File: config.mk
export PLATFORM = ihp-sg13g2
export DESIGN_NAME = io_uart_in
export DESIGN_NICKNAME = d
export VERILOG_FILES = /design/src/rtl/io_uart_in_pkg.sv /design/src/rtl/io_rx_fifo.sv /design/src/rtl/io_uart_in.sv
export SDC_FILE = /design/constraint.sdc
export NUM_CORES = 1
export LEC_CHECK = 0
export ABC_AREA = 1
export BUFFER_PORTS_ARGS = -buffer_cell sg13g2_buf_4
export CAP_MARGIN = 20
export CELL_PAD_IN_SITES_DETAIL_PLACEMENT = 0
export CELL_PAD_IN_SITES_GLOBAL_PLACEMENT = 1
export CORE_MARGIN = 20
export CORE_UTILIZATION = 45
export DETAILED_ROUTE_END_ITERATION = 12
export PLACE_DENSITY = 0.92
export SLEW_MARGIN = 10
export SYNTH_ARGS = -nofsm -noshare
export SYNTH_HDL_FRONTEND = slang
export SYNTH_SLANG_ARGS = --single-unit
File: constraint.sdc
create_clock -name clk -period 1.4 [get_ports clk]
set_input_delay 0.14 -clock clk [delete_from_list [all_inputs] [get_ports clk]]
set_output_delay 0.14 -clock clk [all_outputs]
set_load 0.01 [all_outputs]
File: src/rtl/io_uart_in_pkg.sv
// io_uart_in_pkg
//   Shared constants for the UART receive block: default register word
//   addresses, status-word bit positions and a helper that packs the
//   status word.
//   Optional feature macro used by the block: IO_UART_IN_IRQ_EN.
package io_uart_in_pkg;

   // Default word addresses (byte address bits [15:2]).
   localparam logic [13:0] RX_DATA_ADR_DEF = 14'h3E02;
   localparam logic [13:0] RX_STAT_ADR_DEF = 14'h3E03;

   // Status word layout.
   localparam int STAT_NOT_EMPTY = 0;
   localparam int STAT_OVERRUN   = 1;
   localparam int STAT_IRQ_EN    = 2;
   localparam int STAT_COUNT_LSB = 8;
   localparam int STAT_COUNT_W   = 5;

   function automatic logic [31:0] status_word(
      input logic       not_empty,
      input logic       overrun,
      input logic       irq_enable,
      input logic [4:0] count
   );
      logic [31:0] w;
      w = '0;
      w[STAT_NOT_EMPTY] = not_empty;
      w[STAT_OVERRUN]   = overrun;
      w[STAT_IRQ_EN]    = irq_enable;
      w[STAT_COUNT_LSB +: STAT_COUNT_W] = count;
      return w;
   endfunction

endpackage

File: src/rtl/io_rx_fifo.sv
// io_rx_fifo
//   Synchronous byte FIFO, depth 2**AW, storage in an inferred RAM with a
//   registered read port.
//   Ports:
//     clk, rst          clock, synchronous active-high reset
//     push, push_data   write one byte (accepted if not full, or if a pop
//                       happens in the same cycle)
//     pop               remove the oldest byte (ignored when empty)
//     pop_data          byte removed by the previous cycle's pop
//     full, empty       occupancy flags (combinational from count)
//     count             number of stored bytes, 0..2**AW
module io_rx_fifo #(
   parameter int AW = 4
) (
   input  logic          clk,
   input  logic          rst,
   input  logic          push,
   input  logic [7:0]    push_data,
   input  logic          pop,
   output logic [7:0]    pop_data,
   output logic          full,
   output logic          empty,
   output logic [AW:0]   count
);

   localparam int DEPTH = 2**AW;

   logic [7:0]    mem [DEPTH];
   logic [AW-1:0] wr_ptr_reg;
   logic [AW-1:0] rd_ptr_reg;
   logic [AW:0]   count_reg;
   logic [7:0]    pop_data_reg;
   logic          do_push;
   logic          do_pop;

   assign full  = (count_reg == (AW+1)'(DEPTH));
   assign empty = (count_reg == '0);
   assign count = count_reg;
   assign pop_data = pop_data_reg;

   assign do_pop  = pop & ~empty & ~rst;
   // A pop in the same cycle frees a slot, so a push at full is still taken.
   assign do_push = push & (~full | do_pop) & ~rst;

   // RAM write port, kept free of reset so it maps onto block RAM.
   always_ff @(posedge clk) begin
      if (do_push) begin
         mem[wr_ptr_reg] <= push_data;
      end
   end

   // Registered read. At full with push+pop the pointers coincide; the read
   // sees the old contents, which is the oldest byte as intended.
   always_ff @(posedge clk) begin
      if (rst) begin
         pop_data_reg <= '0;
      end else if (do_pop) begin
         pop_data_reg <= mem[rd_ptr_reg];
      end
   end

   always_ff @(posedge clk) begin
      if (rst) begin
         wr_ptr_reg <= '0;
         rd_ptr_reg <= '0;
         count_reg  <= '0;
      end else begin
         if (do_push) begin
            wr_ptr_reg <= wr_ptr_reg + AW'(1);
         end
         if (do_pop) begin
            rd_ptr_reg <= rd_ptr_reg + AW'(1);
         end
         case ({do_push, do_pop})
            2'b10:   count_reg <= count_reg + (AW+1)'(1);
            2'b01:   count_reg <= count_reg - (AW+1)'(1);
            default: count_reg <= count_reg;
         endcase
      end
   end

endmodule

File: src/rtl/io_uart_in.sv
// io_uart_in
//   UART receive side as an IO-bus peripheral: received bytes go into a
//   FIFO which the CPU drains through a data register; a status/control
//   register reports occupancy and a sticky overrun flag.
//   Optional feature macro: IO_UART_IN_IRQ_EN (irq_enable bit and level
//   interrupt; without it interrupt_rx is 0 and status bit2 reads 0).
//   Ports:
//     clk, rst                         clock, synchronous active-high reset
//     dma_io_we/wadr/wdata             CPU IO write
//     dma_io_radr/radr_en              CPU IO read request
//     dma_io_rdata_in / dma_io_rdata   read-data chain in / out (hits are
//                                      returned one cycle after the request)
//     uart_in_char, uart_in_we         received byte strobe
//     uart_in_full                     FIFO full
//     interrupt_rx                     level RX interrupt (registered)
module io_uart_in
   import io_uart_in_pkg::*;
#(
   parameter int          FIFO_AW     = 4,
   parameter logic [13:0] RX_DATA_ADR = RX_DATA_ADR_DEF,
   parameter logic [13:0] RX_STAT_ADR = RX_STAT_ADR_DEF
) (
   input  logic        clk,
   input  logic        rst,
   input  logic        dma_io_we,
   input  logic [15:2] dma_io_wadr,
   input  logic [31:0] dma_io_wdata,
   input  logic [15:2] dma_io_radr,
   input  logic        dma_io_radr_en,
   input  logic [31:0] dma_io_rdata_in,
   output logic [31:0] dma_io_rdata,
   input  logic [7:0]  uart_in_char,
   input  logic        uart_in_we,
   output logic        uart_in_full,
   output logic        interrupt_rx
);

   // Bits of count that fit in the status count field.
   localparam int CW = (FIFO_AW + 1 < STAT_COUNT_W) ? FIFO_AW + 1 : STAT_COUNT_W;

   logic              data_hit;
   logic              stat_hit;
   logic              stat_wr;
   logic              drop;
   logic              fifo_full;
   logic              fifo_empty;
   logic [FIFO_AW:0]  fifo_count;
   logic [7:0]        fifo_pop_data;
   logic [4:0]        count5;
   logic              irq_enable;

   logic              overrun_reg;
   logic              hit_reg;
   logic              data_sel_reg;
   logic              data_valid_reg;
   logic [31:0]       stat_reg;

   assign data_hit = dma_io_radr_en && (dma_io_radr == RX_DATA_ADR);
   assign stat_hit = dma_io_radr_en && (dma_io_radr == RX_STAT_ADR);
   assign stat_wr  = dma_io_we && (dma_io_wadr == RX_STAT_ADR);
   // Full implies not empty, so a data read always frees a slot here.
   assign drop     = uart_in_we & fifo_full & ~data_hit;
   assign count5   = 5'(fifo_count[CW-1:0]);

   io_rx_fifo #(
      .AW (FIFO_AW)
   ) u_fifo (
      .clk       (clk),
      .rst       (rst),
      .push      (uart_in_we),
      .push_data (uart_in_char),
      .pop       (data_hit),
      .pop_data  (fifo_pop_data),
      .full      (fifo_full),
      .empty     (fifo_empty),
      .count     (fifo_count)
   );

   assign uart_in_full = fifo_full;

   // Sticky overrun; a dropped byte wins over a same-cycle clear.
   always_ff @(posedge clk) begin
      if (rst) begin
         overrun_reg <= 1'b0;
      end else if (drop) begin
         overrun_reg <= 1'b1;
      end else if (stat_wr && dma_io_wdata[STAT_OVERRUN]) begin
         overrun_reg <= 1'b0;
      end
   end

`ifdef IO_UART_IN_IRQ_EN
   logic irq_enable_reg;
   logic irq_reg;

   always_ff @(posedge clk) begin
      if (rst) begin
         irq_enable_reg <= 1'b0;
         irq_reg        <= 1'b0;
      end else begin
         if (stat_wr) begin
            irq_enable_reg <= dma_io_wdata[STAT_IRQ_EN];
         end
         irq_reg <= irq_enable_reg & (~fifo_empty | overrun_reg);
      end
   end

   assign irq_enable   = irq_enable_reg;
   assign interrupt_rx = irq_reg;

   logic unused_wdata;
   assign unused_wdata = ^{dma_io_wdata[31:3], dma_io_wdata[0]};
`else
   assign irq_enable   = 1'b0;
   assign interrupt_rx = 1'b0;

   logic unused_wdata;
   assign unused_wdata = ^{dma_io_wdata[31:2], dma_io_wdata[0]};
`endif

   // Read side: capture what the hit returns; the data byte itself comes
   // from the FIFO's registered read port.
   always_ff @(posedge clk) begin
      if (rst) begin
         hit_reg        <= 1'b0;
         data_sel_reg   <= 1'b0;
         data_valid_reg <= 1'b0;
         stat_reg       <= '0;
      end else begin
         hit_reg        <= data_hit | stat_hit;
         data_sel_reg   <= data_hit;
         data_valid_reg <= data_hit & ~fifo_empty;
         stat_reg       <= stat_hit
                           ? status_word(~fifo_empty, overrun_reg, irq_enable, count5)
                           : '0;
      end
   end

   always_comb begin
      dma_io_rdata = dma_io_rdata_in;
      if (hit_reg) begin
         if (data_sel_reg) begin
            dma_io_rdata = data_valid_reg ? {24'd0, fifo_pop_data} : 32'd0;
         end else begin
            dma_io_rdata = stat_reg;
         end
      end
   end

endmodule

# After elaboration in Yosys (flattened, before gate mapping)
# Memory sizes are Yosys's and may differ from the RTL's. A register that Yosys moved wholly into a read port is not among the register bits.
# Cells that the tools add are included.
[totals] reg_bits=49 ramBits=128 inputBits=105 mem_count=1
[classes] add_sub_neg=4 eq_ne=6 mux=8 bitwise_logic=13 reduce_logical=8
[mem_list] memory="u_fifo.mem" words=16 width=8 rd=1 rd_ports_with_merged_regs=1 wr=1 line_no="io_rx_fifo.sv:28" rtl="logic [7:0] mem [DEPTH];"
[ops] operator="two-way mux 32 bit" count=2
[ops] operator="equality test 14 bit (second input constant)" count=3
[ops] operator="one-hot mux 5 bit (2 select lines)" count=1
[ops] operator="adder 4 x 1 -> 4 bit (second input constant)" count=2
[ops] operator="two-way mux 8 bit" count=1
[ops] operator="bitwise AND 1 bit" count=6
[ops] operator="adder 5 x 1 -> 5 bit (second input constant)" count=1
[ops] operator="equality test 5 bit (second input constant)" count=1
[ops] operator="logical NOT 5 bit" count=1
[ops] operator="inverter 1 bit" count=5
[ops] operator="subtractor 5 x 1 -> 5 bit (second input constant)" count=1
[ops] operator="logical AND 1 bit" count=4
[ops] operator="two-way mux 1 bit" count=4
[ops] operator="nonzero test 2 bit" count=2
[ops] operator="equality test 2 x 1 -> 1 bit (second input constant)" count=1
[ops] operator="equality test 2 bit (second input constant)" count=1
[ops] operator="bitwise OR 1 bit" count=2
[ops] operator="OR reduction 2 bit" count=1

# Depth between registers and ports, before layout
# Gate-level depths: netlist of the first run.
[logic_depth] ltp_word=9 depth_mapped=16 depth_no_buf=15

# By module
# Synthesis of the first run repeated with hierarchy kept, for this count alone.
[hier_totals] hier_cells=916 hier_area_um2=14554.4
[modules_own_cells] mod="io_rx_fifo" n_inst=1 cells_per_inst=782 area_each_um2=12952.4 seq_area_each_um2=7299.3
[modules_own_cells] mod="io_uart_in" n_inst=1 cells_per_inst=134 area_each_um2=1602.0 seq_area_each_um2=538.9

# Least setup slack after synthesis of the first run
# OpenSTA, ideal clock, no wires.
[synth_timing] kind="input to register" from="input port dma_io_radr[5] in the netlist's numbering" to="memory u_fifo.mem[15][6]" arrival_time_ns=1.184 required_ns=1.280 path_slack_ns=0.096 stages=16 n_path_buf=1 cell_sequence="inv_2 -> nand2_2 -> nor2_2 -> nand4_1 -> nor2_2 -> nand2_2 -> nand2_2 -> nand2_2 -> inv_2 -> nand2_2 -> nor2_2 -> inv_4 -> nor2_2 -> buf_8 -> nor2_2 -> a21oi_2"
[synth_between] elab_chain_cells=9
[synth_rtl] item="from (decl)" line_no="io_uart_in.sv:28" rtl="input logic [15:2] dma_io_radr,"
[synth_rtl] item="equality test 14 bit" line_no="io_uart_in.sv:58" rtl="assign data_hit = dma_io_radr_en && (dma_io_radr == RX_DATA_ADR);"
[synth_rtl] item="logical AND 1 bit" line_no="io_uart_in.sv:58"
[synth_rtl] item="bitwise AND 1 bit (2 in a row)" line_no="io_rx_fifo.sv:41" rtl="assign do_pop = pop & ~empty & ~rst;"
[synth_rtl] item="bitwise OR 1 bit" line_no="io_rx_fifo.sv:43" rtl="assign do_push = push & (~full | do_pop) & ~rst;"
[synth_rtl] item="bitwise AND 1 bit (2 in a row)" line_no="io_rx_fifo.sv:43"
[synth_rtl] item="two-way mux 1 bit" line_no="io_rx_fifo.sv:47" rtl="if (do_push) begin"
[synth_rtl] item="two-way mux 1 bit (implied by the code)" line_no="io_rx_fifo.sv:48" rtl="mem[wr_ptr_reg] <= push_data;"
[synth_rtl] item="to (decl)" line_no="io_rx_fifo.sv:28"
# No other way between the ends.

==> results.env, run 1 <==
CRITPATHMOSTFREQUENTCELL='nand3_1'
POST_LAYOUT_UTILIZATION_OF_THE_CORE_PCT=62.7
FIN_AREA_MM2=0.0193
N_ANTENNA_CELL=0
FLOORPLAN.TAPCELLS=0
PLACE_CONGESTION=0.701
DIE_WIDTH_UM=217
SYN_AREA_MM2=0.0141
TIMING.FINAL.SETUP_VIOLATIONS=0
FANOUT_VIOLATIONS=1
FINAL.SETUP_SKEW_NS=0.0127
VIAS=6985
GLOBALROUTEOVERFLOWTOTAL=0
POST-ROUTE-MIN-PERIOD_NS=1.31
POST_SYNTH_NUM_CELL_TYPES=28
R2R-END='u_fifo.pop_data[1]'
TRITONCTS='built'
GLOBAL_ROUTE.USAGE.TOTAL_PCT=8.83
AVGSYNTHCELLAREA_UM2=15.7
YOSYS.AREA.TOP_TYPE='dfrbpq_1'
TIGHTEST_SLEW_NS=0.264
DP.FINAL_HPWL_UM=24300
INITIAL_CORE_UTIL_PCT=46.0
FIN_TOTAL_PWR_mW=12.0
FLOORPLAN.DIE_AREA_MM2=0.0472
FIRST_ITER_VIOLATIONS=408
CRIT_PATH_CELL_TRACE='inv_2 -> buf_4 -> buf_1 -> nand3_1 -> nand3_1 -> nand3_1 -> nor2b_1 -> a221oi_1'
SYNTH.MUX.AREA_FRACTION_PCT=0.128
R2R-START='u_fifo.rd_ptr_reg[1]'
CRIT_PATH_START_KIND='flip-flop'
FINAL.SETUP.TNS_NS=0
FINAL_NET_COUNT=1397
DIE_HEIGHT_UM=217
HP-CLASS='input port to flip-flop'
SYNTH_SIMPLE_GATE_AREA_SHARE_PCT=22.4
SETUP.WORST_PATH.CLASS='flip-flop to flip-flop'
CTS_INSERTED_BUFFERS=49
WORST_SETUP_HOLD_PATH_CLK_SLEW_NS=0.03
MIN-DELAY-START='uart_in_char[2]'
SYNTH-XOR-AREA-SHARE_PCT=0.308
TOTALWIRELENGTH_UM=31300
CP_SLOWEST_STAGE_DELAY_NS=0.20
CTS-ROOT-BUF='buf_8'
MAX_REG_FLOPS=128
HOLD_VIOL_FINAL=0
FP.COREAREA_MM2=0.0307
SYNTH_COMPOUND_GATE_AREA_SHARE_PCT=15.6
CLOCK_TREE.HTREE_LEVEL_COUNT=5
REG2REG_SETUP_SLACK_NS=0.09
FINALMAXSLEWVIOLATIONS=0
TOP_LEVEL_PORTS=139
STATUS='finished with violations'
GRT_START_MAX_NET_PINS=17
UNREPAIRED_SETUP_ENDPOINTS_AFTER_GLOBAL_ROUTING='yes'
WHS_NS=0.0338
POST-SYNTH-TOP-AREA-FRACTION_PCT=55.5
ROUTE.DETAILED.DRC=0
WORST_PATH_DOMINANT_CELL_FAMILY='simple AND/OR/NAND/NOR gates'
LARGEST_FAMILY_OF_LOGIC_CELLS_BY_SYNTHESIZED_AREA='simple AND/OR/NAND/NOR gates'
CRITICAL_PATH.ENDPOINT_TYPE='flip-flop'
ROUTED_VIA_DENSITY=5.41
WORST-ENDPOINT-ARRIVAL_NS=1.52
GRT_ANTENNA_BEFORE_REPAIR=0
ACHIEVABLE-FREQUENCY_GHz=0.765
PATH_BUF_INV=3
VIOLATED_CHECKS='fanout limit'
CRITICAL-PATH-SLOWEST-CELL='dfrbpq_1'
DETAILEDROUTE.FIRSTPASSITERATIONCOUNT=5
ANTENNA_VIOLATING_NETS_POST_ROUTE=0
POWER.DENSITY_CELL_AREA_mW_PER_MM2=623
STD_CELL_ROWS=46
CLK-INSERTION-DELAY-LATE_NS=0.37
VDD_DROP_MAX_mV=9.32
POST_SYNTH_MAIN_AREA_CONTRIBUTORS='dfrbpq_1 55%, o21ai_1 10%, nand2_1 8.5%'
HOLD_PATH_END='u_fifo.mem[0][2]'
POST_ROUTE_CELLS_DRIVE_ABOVE_1_SHARE_PCT=19.2
STATIC_LEAKAGE_nW=852
SYNTH_SEQUENTIAL_AREA_RATIO_PCT=55.5
REQUIRED_NS=1.62
SYNTH_WARNINGS=1
CLOCK-SINKS=160
PLACEMENT.IO_BUFFERS=106
POSTSYNTHREGISTERBITS=160
SYNTH_TOP_FLOP_CELL='dfrbpq_1'
GRT_PASS1_VIAS=7010
MAXSLEWHEADROOM_PCT=89.5
WORSTHOLDPATHCELLS=3
WL_PER_CELL_UM=24.3
POST_DP_CELL_AREA_MM2=0.0176
SYNTHCELLS=901
WORSTREGTOREGCELLS=8
YOSYS.CELL_COUNT.TOP_TYPE='nand2_1'
AREA_GROWTH_PCT=36.3
WORST-PATH-MAX-FANOUT=8
TIMING.MAX_CAP.VIOLATIONS=0
TIMING.FINAL.CRIT_SHARE_PCT=93.3
SYNTH_COMMONEST_CELLS='166 x nand2_1, 160 x dfrbpq_1, 159 x o21ai_1, 64 x nand3_1, 53 x nor2_1'
CTS-ROOT-TO-SINK-BUFFERS=3
GRT_FIRST_PASS_WIRELENGTH_UM=47900
==> how the worst max path moves through the flow <==
stage,start,endpoint,cells past startpoint
floorplan,dma_io_radr[5],u_fifo.mem[15][6],16
global placement,dma_io_radr[10],u_fifo.mem[8][7],13
detailed placement,dma_io_radr[10],u_fifo.count[3],13
CTS,hit_reg,dma_io_rdata[0],5
global route,u_fifo.count[1],u_fifo.mem[10][7],12
finish,u_fifo.rd_ptr_reg[1],u_fifo.pop_data[1],8
==> worst min-delay path, delay by kind of cell <==
kind	cells	cell delay [ns]
buffers and inverters	2	0.14
AO/OA/AOI/OAI	1	0.08
==> cell type report <==
type | count | area, µm²
repair buffers | 244 | 2940
fillers | 1564 | 11500
tie cells | 161 | 1170
multi-input cells | 621 | 5480
flip-flops and latches | 160 | 7850
inverters | 55 | 316
clock buffers | 49 | 1500
==> power by group <==
| part | total, mW | internal [mW] | switching (mW) |
|---|---|---|---|
| clock network | 4.88 | 3.38 | 1.50 |
| logic | 0.618 | 0.299 | 0.319 |
| registers | 6.50 | 6.44 | 0.0635 |
==> cells in the final DEF, fill, tap and decap left out <==
master / n
nor3_2: 1
a21oi_2: 4
dfrbpq_2: 4
o21ai_1: 159
inv_1: 48
nand2_1: 166
mux2_1: 1
nand2b_1: 40
dfrbpq_1: 156
inv_2: 6
nand4_1: 4
nor2_1: 49
dlygate4sd3_1: 3
nor4_1: 1
buf_16: 16
nand2_2: 13
and4_1: 1
inv_4: 1
buf_2: 16
a221oi_1: 21
tielo: 1
a22oi_1: 7
tiehi: 160
buf_4: 137
nand3_1: 64
buf_1: 81
a21oi_1: 38
nor3_1: 10
nor2b_1: 29
nor2_2: 10
buf_8: 40
xnor2_1: 3
==> routing by layer <==
metal / wire length [µm] / vias up / global-route usage, %
Metal3: 14700 / 112 / 14.8
Metal4: 612 / 2 / 0.0186
Metal1: - / 3751 / -
Metal2: 16100 / 3120 / 21.1
Metal5: 3 / - / 0
==> metrics by stage <==
step,cells,worst slack [ns]
global route,1290,-0.0214
floorplan,1060,0.0958
detailed placement,1236,-0.0422
global placement,1236,-0.0373
CTS,1288,0.00139
finish,1290,0.0935
==> logic make-up (layout without fill, tap and decap cells) <==
logic type | count (synthesis) | after routing
flip-flops | 160 | 160
XOR/XNOR | 3 | 3
buffers and inverters | 118 | 348
AO/OA/AOI/OAI | 229 | 229
multiplexers | 1 | 1
AND/OR/NAND/NOR | 388 | 388
other | 2 | 161
==> what timing repair did <==
action	CTS	global route
gates resized for setup	1	18
hold endpoints to repair	4	0
endpoints found under the setup margin	1	26
hold buffers	3	0
setup buffers	0	2
pin swaps	1	6
Power figures use the tool's default switching activity.
==> run 2: changes to the inputs <==
--- a/config.mk
+++ b/config.mk
@@ -13,7 +13,9 @@
 export CORE_MARGIN = 20
 export CORE_UTILIZATION = 45
 export DETAILED_ROUTE_END_ITERATION = 12
-export PLACE_DENSITY = 0.92
+export HOLD_SLACK_MARGIN = 0.05
+export PLACE_DENSITY_LB_ADDON = 0.1
+export SETUP_SLACK_MARGIN = 0.2
 export SLEW_MARGIN = 10
 export SYNTH_ARGS = -nofsm -noshare
 export SYNTH_HDL_FRONTEND = slang
==> results.env, run 2 (synthesized netlist as in run 1, its figures left out) <==
PATH_BUF_INV=4
WORST-PATH-MAX-FANOUT=3
FINAL_NET_COUNT=1449
FLOORPLAN.TAPCELLS=0
STD_CELL_ROWS=46
VIOLATED_CHECKS='fanout limit'
CRITICAL-PATH-SLOWEST-CELL='dfrbpq_2'
COMBPWRFRAC_PCT=5.5
CTS_INSERTED_BUFFERS=49
MOST-COMMON-LAYOUT-CELLS='160 x tiehi, 159 x o21ai_1, 152 x dfrbpq_1, 123 x buf_4, 97 x nand2_1'
N_ANTENNA_CELL=0
SHARE_SEQ_OF_TOTAL_POWER_PCT=53.8
CRIT_PATH_START_KIND='flip-flop'
TIMING.MAX_CAP.VIOLATIONS=0
POST_DP_CELL_AREA_MM2=0.0178
UNREPAIRED_SETUP_ENDPOINTS_AFTER_GLOBAL_ROUTING='yes'
WORSTHOLDPATHCELLS=5
CTS-ROOT-TO-SINK-BUFFERS=3
CLK-INSERTION-DELAY-LATE_NS=0.37
POST-ROUTE-MIN-PERIOD_NS=1.26
FIRST_ITER_VIOLATIONS=328
CRITICAL_PATH.ENDPOINT_TYPE='flip-flop'
TOTALWIRELENGTH_UM=32600
CLOCK-SINKS=160
ANTENNA_VIOLATING_NETS_POST_ROUTE=0
DIE_WIDTH_UM=217
FIN_AREA_MM2=0.0210
GRT_PASS1_VIAS=7222
FINISH.CELL_COUNT_WITHOUT_FILLERS=1342
STATUS='finished with violations'
PLACEMENT.IO_BUFFERS=106
CRIT_PATH_CELL_TRACE='nor2_2 -> nand2_2 -> nor2_2 -> nand2_2 -> nand2_2 -> inv_2 -> buf_8 -> buf_8 -> a21oi_2 -> buf_2 -> o21ai_1 -> a21oi_1'
HOLD_VIOL_FINAL=0
VIAS=7285
FLOORPLAN.DIE_AREA_MM2=0.0472
GRT_START_MAX_NET_PINS=17
AREA_GROWTH_PCT=48.7
WL_PER_CELL_UM=24.3
FINAL.SETUP_SKEW_NS=0.00520
FIN_TOTAL_PWR_mW=12.1
POWER.DENSITY_CELL_AREA_mW_PER_MM2=576
TRITONCTS='built'
FINALMAXSLEWVIOLATIONS=0
INITIAL_CORE_UTIL_PCT=46.0
SETUP.WORST_PATH.CLASS='flip-flop to flip-flop'
GLOBAL_ROUTE.USAGE.TOTAL_PCT=8.95
FINAL.SETUP.TNS_NS=0
POST_LAYOUT_UTILIZATION_OF_THE_CORE_PCT=68.4
WORST-ENDPOINT-ARRIVAL_NS=1.50
PLACE_CONGESTION=0.680
MAXSLEWHEADROOM_PCT=89.9
ROUTED_VIA_DENSITY=5.43
POST_ROUTE_CELLS_DRIVE_ABOVE_1_SHARE_PCT=29.5
R2R-START='u_fifo.count[0]'
ROUTE.DETAILED.DRC=0
TIMING.FINAL.CRIT_SHARE_PCT=89.7
R2R-END='u_fifo.count[0]'
GRT_ANTENNA_BEFORE_REPAIR=0
MOST_FREQUENT_STANDARD_CELL_IN_THE_LAYOUT_EXCLUDING_FILL_AND_TAP_CELLS='tiehi'
INTERNAL_POWER_mW=10.2
CTS-ROOT-BUF='buf_8'
TOP_LEVEL_PORTS=139
CP_SLOWEST_STAGE_DELAY_NS=0.19
SWITCHINGPOWER_mW=1.93
FILLER_CELL_COUNT=1478
GLOBALROUTEOVERFLOWTOTAL=0
FP.COREAREA_MM2=0.0307
STATIC_LEAKAGE_nW=775
MIN-DELAY-START='dma_io_wadr[7]'
SWITCHING_SHARE_PCT=16.0
DETAILEDROUTE.FIRSTPASSITERATIONCOUNT=4
WORST_SETUP_HOLD_PATH_CLK_SLEW_NS=0.03
REQUIRED_NS=1.64
WORSTREGTOREGCELLS=12
FANOUT_VIOLATIONS=1
POWER.CLOCK.FRACTION_PCT=40.7
DIE_HEIGHT_UM=217
REG2REG_SETUP_SLACK_NS=0.14
TIGHTEST_SLEW_NS=0.254
CLOCK_TREE.HTREE_LEVEL_COUNT=5
PLACED_CELLS=1245
GRT_FIRST_PASS_WIRELENGTH_UM=48800
CRITPATHMOSTFREQUENTCELL='nand2_2'
HP-CLASS='input port to flip-flop'
HOLD_PATH_END='overrun_reg'
TIMING.FINAL.SETUP_VIOLATIONS=0
MAX_REG_FLOPS=128
ACHIEVABLE-FREQUENCY_GHz=0.797
VDD_DROP_MAX_mV=13.5
DP.FINAL_HPWL_UM=24400
WORST_PATH_DOMINANT_CELL_FAMILY='simple AND/OR/NAND/NOR gates'
[run 2: changes by cell type in the layout (fill, tap and decap cells not counted), sizes merged]
cell         change
buf             +49
dlygate4sd3      +3
[run 2: power by group through the flow]
stage / combinational [mW] / sequential [mW] / clock (mW)
6_report: 0.671 / 6.51 / 4.92
5_1_grt: 0.746 / 6.52 / 5.16
4_1_cts: 0.628 / 6.49 / 4.96
3_5_place_dp: 0.601 / 6.54 / 0
3_3_place_gp: 0.591 / 6.54 / 0
2_1_floorplan: 0.313 / 6.53 / 0
[run 2: worst max-delay path by stage]
| stage | from | cells after the start | slack (ns) | to |
|---|---|---|---|---|
| floorplan | dma_io_radr[5] | 16 | 0.10 | u_fifo.mem[15][6] |
| finish | u_fifo.count[0] | 12 | 0.14 | u_fifo.count[0] |
| global route | u_fifo.rd_ptr_reg[0] | 10 | 0.06 | u_fifo.pop_data[3] |
| detailed placement | dma_io_radr[5] | 15 | -0.07 | u_fifo.mem[12][5] |
| global placement | dma_io_radr[5] | 16 | -0.05 | u_fifo.mem[5][0] |
| CTS | u_fifo.rd_ptr_reg[0] | 9 | 0.17 | u_fifo.pop_data[3] |
[run 2: through the flow]
stage	setup slack, ns	hold WS (ns)
2_1_floorplan	0.104	0.196
6_report	0.145	0.0971
3_3_place_gp	-0.0478	0.267
4_1_cts	0.174	0.0820
3_5_place_dp	-0.0704	0.268
5_1_grt	0.0614	0.103
[run 2: cell type report]
class,count,area (µm²),area share (%)
Sequential cell,160,7850,37.4
Clock buffer,49,1500,7.16
Timing Repair Buffer,296,4310,20.5
Inverter,55,348,1.66
Tie cell,161,1170,5.56
Multi-Input combinational cell,621,5830,27.7
[run 2: repair_timing]
item	4_1_cts	5_1_grt
hold buffers	6	0
pin swaps	24	26
resized for setup	60	155
setup endpoints to repair	126	156
setup buffers	11	31
endpoints found under the hold margin	13	0
[run 2: routing by layer]
metal   GRT usage (%)  routed length, µm  up-vias
Metal1              -                  -     3861
Metal2           20.8              16500     3298
Metal3           15.4              15300      122
Metal4         0.0932                787        4
Metal5              0                 40        -
[run 2: tightest hold or removal path, stage by stage]
cell	delay, ns
buf_4	0.06
nor2b_1	0.03
nand4_1	0.05
nand3_1	0.07
o21ai_1	0.04
